==> src/rtl/sram_pkg.sv <==
// Shared definitions for the instruction-SRAM access path: default widths,
// requester ids and the read-return tag.
package sram_pkg;
  localparam int ADDR_WIDTH_DEF = 18;
  localparam int DATA_WIDTH_DEF = 32;

  localparam logic REQ_IF = 1'b0;
  localparam logic REQ_LD = 1'b1;

  typedef struct packed {
    logic valid;
    logic id;
  } rd_pend_t;
endpackage

==> src/rtl/rr_arb2.sv <==
// Two-way round-robin picker with a bounded lock that lets m1 burst.
module rr_arb2
  import sram_pkg::*;
#(
  parameter int MAX_LOCK = 8
) (
  input  logic       clka,
  input  logic       rst,
  input  logic       req0,
  input  logic       req1,
  input  logic       lock1,
  output logic [1:0] gnt
);
  localparam int CW = $clog2(MAX_LOCK + 1);

  logic          last_q, last_d;
  logic [CW-1:0] lock_cnt_q, lock_cnt_d;
  logic          locked_q, locked_d;
  logic          hold;

  always_comb begin
    hold = locked_q && (lock_cnt_q < CW'(MAX_LOCK));
    gnt  = 2'b00;
    if (!rst) begin
      if (req0 && req1) begin
        if (hold || (last_q == REQ_IF)) gnt = 2'b10;
        else                            gnt = 2'b01;
      end else if (req0) begin
        gnt = 2'b01;
      end else if (req1) begin
        gnt = 2'b10;
      end
    end

    last_d = last_q;
    if (gnt[0])      last_d = REQ_IF;
    else if (gnt[1]) last_d = REQ_LD;

    // The count only measures how long m0 has been kept waiting; it saturates.
    lock_cnt_d = lock_cnt_q;
    if (gnt[0] || !req0)
      lock_cnt_d = '0;
    else if (gnt[1] && (lock_cnt_q < CW'(MAX_LOCK)))
      lock_cnt_d = lock_cnt_q + CW'(1);

    locked_d = gnt[1] && lock1;
  end

  always_ff @(posedge clka) begin
    if (rst) begin
      last_q     <= REQ_LD;
      lock_cnt_q <= '0;
      locked_q   <= 1'b0;
    end else begin
      last_q     <= last_d;
      lock_cnt_q <= lock_cnt_d;
      locked_q   <= locked_d;
    end
  end
endmodule

==> src/rtl/inst_ram_arbiter.sv <==
// Shares the single-port instruction SRAM between fetch (m0) and loader (m1):
// request mux towards the SRAM and read-data return tagging.
module inst_ram_arbiter
  import sram_pkg::*;
#(
  parameter int ADDR_WIDTH = ADDR_WIDTH_DEF,
  parameter int DATA_WIDTH = DATA_WIDTH_DEF,
  parameter int MAX_LOCK   = 8
) (
  input  logic                    clka,
  input  logic                    rst,
  input  logic                    m0_req,
  input  logic [DATA_WIDTH/8-1:0] m0_we,
  input  logic [ADDR_WIDTH-1:0]   m0_addr,
  input  logic [DATA_WIDTH-1:0]   m0_wdata,
  input  logic                    m1_req,
  input  logic [DATA_WIDTH/8-1:0] m1_we,
  input  logic [ADDR_WIDTH-1:0]   m1_addr,
  input  logic [DATA_WIDTH-1:0]   m1_wdata,
  input  logic                    m1_lock,
  output logic                    m0_gnt,
  output logic                    m1_gnt,
  output logic                    m0_rvalid,
  output logic                    m1_rvalid,
  output logic [DATA_WIDTH-1:0]   m0_rdata,
  output logic [DATA_WIDTH-1:0]   m1_rdata,
  output logic                    ram_en,
  output logic [DATA_WIDTH/8-1:0] ram_we,
  output logic [ADDR_WIDTH-1:0]   ram_addr,
  output logic [DATA_WIDTH-1:0]   ram_wdata,
  input  logic [DATA_WIDTH-1:0]   ram_rdata
);
  logic [1:0]            gnt;
  logic [ADDR_WIDTH-1:0] addr_q, addr_d;
  logic [DATA_WIDTH-1:0] wdata_q, wdata_d;
  rd_pend_t              rd_pend_q, rd_pend_d;

  rr_arb2 #(.MAX_LOCK(MAX_LOCK)) u_arb (
    .clka  (clka),
    .rst   (rst),
    .req0  (m0_req),
    .req1  (m1_req),
    .lock1 (m1_lock),
    .gnt   (gnt)
  );

  assign m0_gnt = gnt[0];
  assign m1_gnt = gnt[1];

  always_comb begin
    ram_we  = '0;
    addr_d  = addr_q;
    wdata_d = wdata_q;
    if (gnt[0]) begin
      ram_we  = m0_we;
      addr_d  = m0_addr;
      wdata_d = m0_wdata;
    end else if (gnt[1]) begin
      ram_we  = m1_we;
      addr_d  = m1_addr;
      wdata_d = m1_wdata;
    end
    rd_pend_d.valid = (|gnt) && (ram_we == '0);
    rd_pend_d.id    = gnt[1] ? REQ_LD : REQ_IF;
  end

  // Idle cycles replay the last address/data so the SRAM pins never go X.
  assign ram_en    = |gnt;
  assign ram_addr  = addr_d;
  assign ram_wdata = wdata_d;

  always_ff @(posedge clka) begin
    if (rst) begin
      rd_pend_q <= '0;
      addr_q    <= '0;
      wdata_q   <= '0;
    end else begin
      rd_pend_q <= rd_pend_d;
      addr_q    <= addr_d;
      wdata_q   <= wdata_d;
    end
  end

  // Reset also swallows a return already in flight.
  assign m0_rvalid = rd_pend_q.valid && (rd_pend_q.id == REQ_IF) && !rst;
  assign m1_rvalid = rd_pend_q.valid && (rd_pend_q.id == REQ_LD) && !rst;
  assign m0_rdata  = ram_rdata;
  assign m1_rdata  = ram_rdata;
endmodule
==> config.mk <==
export PLATFORM = ihp-sg13g2
export DESIGN_NAME = inst_ram_arbiter
export DESIGN_NICKNAME = d
export VERILOG_FILES = /design/src/rtl/sram_pkg.sv /design/src/rtl/rr_arb2.sv /design/src/rtl/inst_ram_arbiter.sv
export SDC_FILE = /design/constraint.sdc
export NUM_CORES = 1
export LEC_CHECK = 0
export ABC_AREA = 0
export BUFFER_PORTS_ARGS = -buffer_cell sg13g2_buf_4
export CORE_MARGIN = 25
export CORE_UTILIZATION = 45
export CTS_CLUSTER_DIAMETER = 50
export DETAILED_ROUTE_END_ITERATION = 12
export PLACE_DENSITY = 0.84
export SLEW_MARGIN = 20
export SYNTH_ARGS = -nofsm -noshare
export SYNTH_HDL_FRONTEND = slang
export SYNTH_HIERARCHICAL = 1
export SYNTH_SLANG_ARGS = --single-unit
==> constraint.sdc <==
create_clock -name clka -period 1.2 [get_ports clka]
set_input_delay 0.12 -clock clka [delete_from_list [all_inputs] [get_ports clka]]
set_output_delay 0.12 -clock clka [all_outputs]
set_load 0.01 [all_outputs]
# [After elaboration in Yosys (flattened, before gate mapping)]
# Index checks and enable logic that the tools add are counted.
[word_totals] register_bits=58 out_inout_bits=123 in_bits=145
[op_classes] n_reduce_logical=17 n_lt_le_gt_ge=1 mux=14 add_sub_neg=1 bitwise_logic=2
[op_table] cell="32-bit 2-to-1 mux" n=2
[op_table] cell="18-bit 2-to-1 mux" n=2
[op_table] cell="2-bit 2-to-1 mux" n=5
[op_table] cell="1-bit logical AND" n=9
[op_table] cell="4-bit 2-to-1 mux" n=2
[op_table] cell="4-bit by 1-bit adder with 4-bit output, second input constant" n=1
[op_table] cell="4-bit zero test" n=1
[op_table] cell="4-bit < comparator, second input constant" n=1
[op_table] cell="2-bit OR reduction" n=2
[op_table] cell="1-bit 2-to-1 mux" n=3
[op_table] cell="1-bit zero test" n=2
[op_table] cell="1-bit logical OR" n=2
[op_table] cell="1-bit inverter" n=2
[op_table] cell="2-bit nonzero test" n=1

# [Longest topological paths before layout]
[depth] ltp_word=10 depth_mapped=9 ltp_nobuf=6

# [By module]
# Netlist, hierarchy kept.
[modules_own_cells] mod="inst_ram_arbiter" area_per_inst_um2=5902.1 cells_per_inst=307 n_inst=1
[modules_own_cells] mod="rr_arb2" area_per_inst_um2=553.4 cells_per_inst=33 n_inst=1

# [Worst setup path before layout]
# No wires, ideal clock.
[synth_path] path_kind="register -> register" start="reg u_arb.lock_cnt_q[3]" end="reg addr_q[10]" stages_incl_launch_ff=9 arrival_ns=1.039 path_buffers=3 required_time_ns=1.078 slack_ns=0.039 synth_period_minus_slack_ns=1.161 path_cell_list="dfrbpq_1 nand2b_1 nand2_1 a21oi_1 buf_8 buf_8 buf_8 mux2_1 nor2b_1"
[synth_between] word_cells_on_any_way=8 cone_classes="order compare (1); mux (5); reduce/logical (2)"
[synth_lines] element="start, declared" line="rr_arb2.sv:17" source="logic [CW-1:0] lock_cnt_q, lock_cnt_d;"
[synth_lines] element="start signal, assigned" line="rr_arb2.sv:56" source="lock_cnt_q <= lock_cnt_d;"
[synth_lines] element="4-bit < comparator" line="rr_arb2.sv:22" source="hold = locked_q && (lock_cnt_q < CW'(MAX_LOCK));"
[synth_lines] element="1-bit logical AND" line="rr_arb2.sv:22"
[synth_lines] element="1-bit logical OR" line="rr_arb2.sv:26" source="if (hold || (last_q == REQ_IF)) gnt = 2'b10;"
[synth_lines] element="2-bit 2-to-1 mux" line="rr_arb2.sv:26"
[synth_lines] element="2-bit 2-to-1 mux" line="rr_arb2.sv:25" source="if (req0 && req1) begin"
[synth_lines] element="2-bit 2-to-1 mux" line="rr_arb2.sv:24" source="if (!rst) begin"
[synth_lines] element="named net m0_gnt" line="inst_ram_arbiter.sv:21" source="output logic m0_gnt,"
[synth_lines] element="18-bit 2-to-1 mux" line="inst_ram_arbiter.sv:54" source="if (gnt[0]) begin"
[synth_lines] element="named net ram_addr[10]" line="inst_ram_arbiter.sv:29" source="output logic [ADDR_WIDTH-1:0] ram_addr,"
[synth_lines] element="end signal, assigned" line="inst_ram_arbiter.sv:79" source="addr_q <= addr_d;"
[synth_lines] element="end, declared" line="inst_ram_arbiter.sv:34" source="logic [ADDR_WIDTH-1:0] addr_q, addr_d;"
# The timed path passes the listed nets, and every way through them passes these cells.
# A chain may end at the register's enable or synchronous reset.

# [Worst setup path in the final report]
[layout_path] start="reg u_arb.lock_cnt_q[3]" end="out ram_wdata[27]"
[layout_between] elab_chain_len=8
[layout_rtl] element="4-bit < comparator *" line="rr_arb2.sv:22"
[layout_rtl] element="1-bit logical AND *" line="rr_arb2.sv:22"
[layout_rtl] element="1-bit logical OR *" line="rr_arb2.sv:26"
[layout_rtl] element="2-bit 2-to-1 mux *" line="rr_arb2.sv:26"
[layout_rtl] element="2-bit 2-to-1 mux *" line="rr_arb2.sv:25"
[layout_rtl] element="2-bit 2-to-1 mux *" line="rr_arb2.sv:24"
[layout_rtl] element="32-bit 2-to-1 mux" line="inst_ram_arbiter.sv:58" source="end else if (gnt[1]) begin"
[layout_rtl] element="32-bit 2-to-1 mux *" line="inst_ram_arbiter.sv:54"
[layout_rtl] element="end, declared" line="inst_ram_arbiter.sv:30" source="output logic [DATA_WIDTH-1:0] ram_wdata,"
# Mark *: on every way between the ends. The rest lies on a longest branch, timed or not.

==> summary.txt <==
Run status
  – Status: finished with violations
  – Failing checks: fanout limit, setup timing

Clock network
  – Clock slew at reported path FFs: about 0.03 ns
  – Worst-case clock buffer depth: 2
  – Clock Latency Late Sink: between 0.3 and 0.4 ns
  – H-tree depth: 4
  – Root Driver: buf_4
  – CTS tree: built
  – Num CTS Buffers: 17
  – Clk sinks: 58

Global route
  – GR Overflow Total: 0
  – Pin count of the biggest net entering global routing: 17
  – First-pass GRT wire length: 24.7 mm
  – Vias in the first global route: 3163
  – Initial antenna violation count: 0
  – Tot GR Track Use: between 8 and 9%

Synthesis
  – Commonest cells post-synth: mux2_1, buf_1, dfrbpq_1, nor2b_1, inv_1
  – #FFs+latches synth: 58
  – Cell Area, Synth: approximately 6500 um^2
  – Top post-synthesis cells by area: dfrbpq_1, mux2_1, buf_1
  – Top cell type's share of synthesized area: 44.0%
  – Ys flop type: dfrbpq_1
  – Syn Inst Count: 340
  – Top-count cell post-synth: mux2_1
  – Post-synthesis sequential area ratio: between 40% and 50%
  – Unique masters post-synth: 26
  – Ys Warns: 4
  – Avg Cell Area, Syn: between 15 and 20 um^2
  – Synth area leader: dfrbpq_1

Critical path
  – Worst path max stage delay: around 0.17 ns
  – CP required: 1.08 ns
  – R2R Path End: wdata_q[27]
  – Buf+Inv Stages, Crit Path: 3
  – Critical-path cell list: nand2b_1, nand3_1, and2_2, buf_8, buf_16, mux2_1, mux2_1, buf_4
  – Family with the most delay on the worst path: multiplexers
  – Worst Path Arrival: around 1.4 ns
  – Path type of the worst setup path: register to output pin
  – CP dominant cell by count: mux2_1
  – CP Capture Type: output pin
  – Critical path's slowest cell: dfrbpq_1
  – Reg-to-Reg Start: u_arb/lock_cnt_q[3]
  – R2R setup slack: -0.06 ns
  – Maximum fanout along the worst path: 8
  – FF-to-FF path depth: 9
  – Startpoint Class: register

Pwr
  – Max VDD drop: 0.00811 V
  – Cell Pwr Density: between 500 and 600 nW/um^2
  – Leak: about 350 nW

STA
  – Fin Clk Skew: between 0.004 and 0.005 ns
  – Worst-margin pin slew: roughly 0.23 ns
  – Final Hold Viols: 0
  – Final slew viol count: 0
  – Fmax: between 600 and 700 MHz
  – Max-Slew Margin vs Limit: about nine tenths
  – Final worst path period share: 125%
  – Max-fanout violation count: 1
  – RSZ-0062 raised after global routing: true
  – Min Tclk post-route: approximately 1.5 ns
  – Final setup vio count: between 70 and 80
  – Worst setup margin: -0.305 ns
  – Setup TNS: -15.36 ns

Layout
  – Sequential Area: 2840 um^2
  – Fill cells: 602
  – Final #Nets: between 700 and 800
  – Multi-input logic area: about 2700 um^2
  – Post-route insts no fill: about 600
  – Ant diodes: 0
  – Ratio of cells with drive above 1 in the final layout: approximately 42%
  – Layout area overhead: 56.9%

Floorplanning
  – Starting density of the core: between 40% and 50%
  – Die extent in x: around 170 um
  – IO Count: 268
  – Chip height: ~170 um
  – Die Area: 28800 um^2
  – Row count: 31
  – Tap cells: 0
  – Core ar.: approximately 14000 um^2

Route
  – Routed wire length: ~17 mm
  – Metal3 WL: 6.85 mm
  – WL Metal2: 10.2 mm
  – WL Metal4: 244 um
  – Drt first-iter violations: ~150
  – Vias/cell: 4.90
  – Drt wl/cell: around 30 um
  – DRC viols: 0
  – Drt first pass iters: 4
  – DR vias: ~2900
  – Final ANT Viol Nets: 0

Placement
  – Dpl cells: between 500 and 600
  – I/O Buffers: between 150 and 200
  – Place WS: 0.0168 ns
  – Post-DP HPWL: 13.8 mm
  – Routability cong.: ~0.59

Min path
  – Hold Path Class: input pin to register
  – WHS Endpoint: u_arb/lock_cnt_q[1]
  – WHS Path Cells: 3
  – Hold path startpoint: m0_req

Job
  – Max-capacitance violation count: 0
## placed cells by master (no fill, tap or decap), types with 3 or more instances in the layout
master    instances
buf_4           168
mux2_1           99
tiehi            58
dfrbpq_1         57
buf_1            45
buf_8            36
nor2b_1          33
nor2b_2          21
inv_1            14
buf_2             9
buf_16            7
a22oi_1           5
nor2_1            5
nand2b_1          3
nand3_1           3
## report_power, final
part / total [mW] / internal (mW) / switching (mW)
registers: 2.79 / 2.77 / 0.0252
clock network: 1.59 / 1.02 / 0.572
logic: 1.25 / 0.834 / 0.411
## stage by stage
step	util [%]	total power, mW	instance area (um^2)	hold slack (ns)
after detailed placement	63.4	3.87	8850	0.240
after CTS	70.4	5.57	9810	0.00538
after floorplan	-	3.42	6860	0.207
after global routing	72.6	5.83	10100	0.00233
final	72.6	5.63	10100	0.0156
after global placement	63.4	3.85	8850	0.240
## worst max path at each step
stage                     slack, ns  depth (start not counted)                 from             to
after global routing          -0.40                          8  u_arb/lock_cnt_q[3]  ram_wdata[25]
after detailed placement       0.02                          8  u_arb/lock_cnt_q[3]   ram_addr[14]
after floorplan                0.04                          8  u_arb/lock_cnt_q[3]     addr_q[10]
after CTS                     -0.29                          8  u_arb/lock_cnt_q[3]  ram_wdata[26]
after global placement         0.03                          7  u_arb/lock_cnt_q[3]  ram_wdata[10]
final                         -0.31                          8  u_arb/lock_cnt_q[3]  ram_wdata[27]
## worst min-delay path, cell delays in order
cell,delay [ns]
buf_4,0.07
nand3_1,0.08
nor2_1,0.05
## routing by layer
metal   vias up  global-route usage (%)  share of wire (%)
Metal3       47                    11.7                 40
Metal1     1553                       -                  -
Metal2     1274                    21.3                 59
Metal4        0                   0.220                1.4
Metal5        -                       0                  0
## what timing repair did
action | 4_1_cts | 5_1_grt
hold buffers | 2 | 0
endpoints found under the hold margin | 5 | 0
gates resized for setup | 28 | 43
endpoints found under the setup margin | 60 | 100
setup buffers | 38 | 13
pin swaps | 6 | 4
gates cloned | 0 | 0
## cell type report
cell class | count | area share (%)
Inverter | 8 | 0.430
Sequential cell | 58 | 28.1
Tie cell | 58 | 4.16
Multi-Input combinational cell | 189 | 27.1
Clock inverter | 6 | 0.322
Timing Repair Buffer | 250 | 36.1
Clock buffer | 17 | 3.87
## logic make-up after synthesis
logic type	after synthesis	synth area share, %
flops	58	44.0
buf+inv	91	14.6
mux	100	28.1
compound gates	9	1.40
other cells	2	0.225
simple gates	77	10.9
xor+xnor	3	0.675
## state kept, by name, summed over array words and instances (netlist names)
register / flops
wdata_q: 32
addr_q: 18
u_arb/lock_cnt_q: 4
rd_pend_q: 2
u_arb/last_q: 1
u_arb/locked_q: 1
No activity file was read; power rests on OpenSTA's default activity.
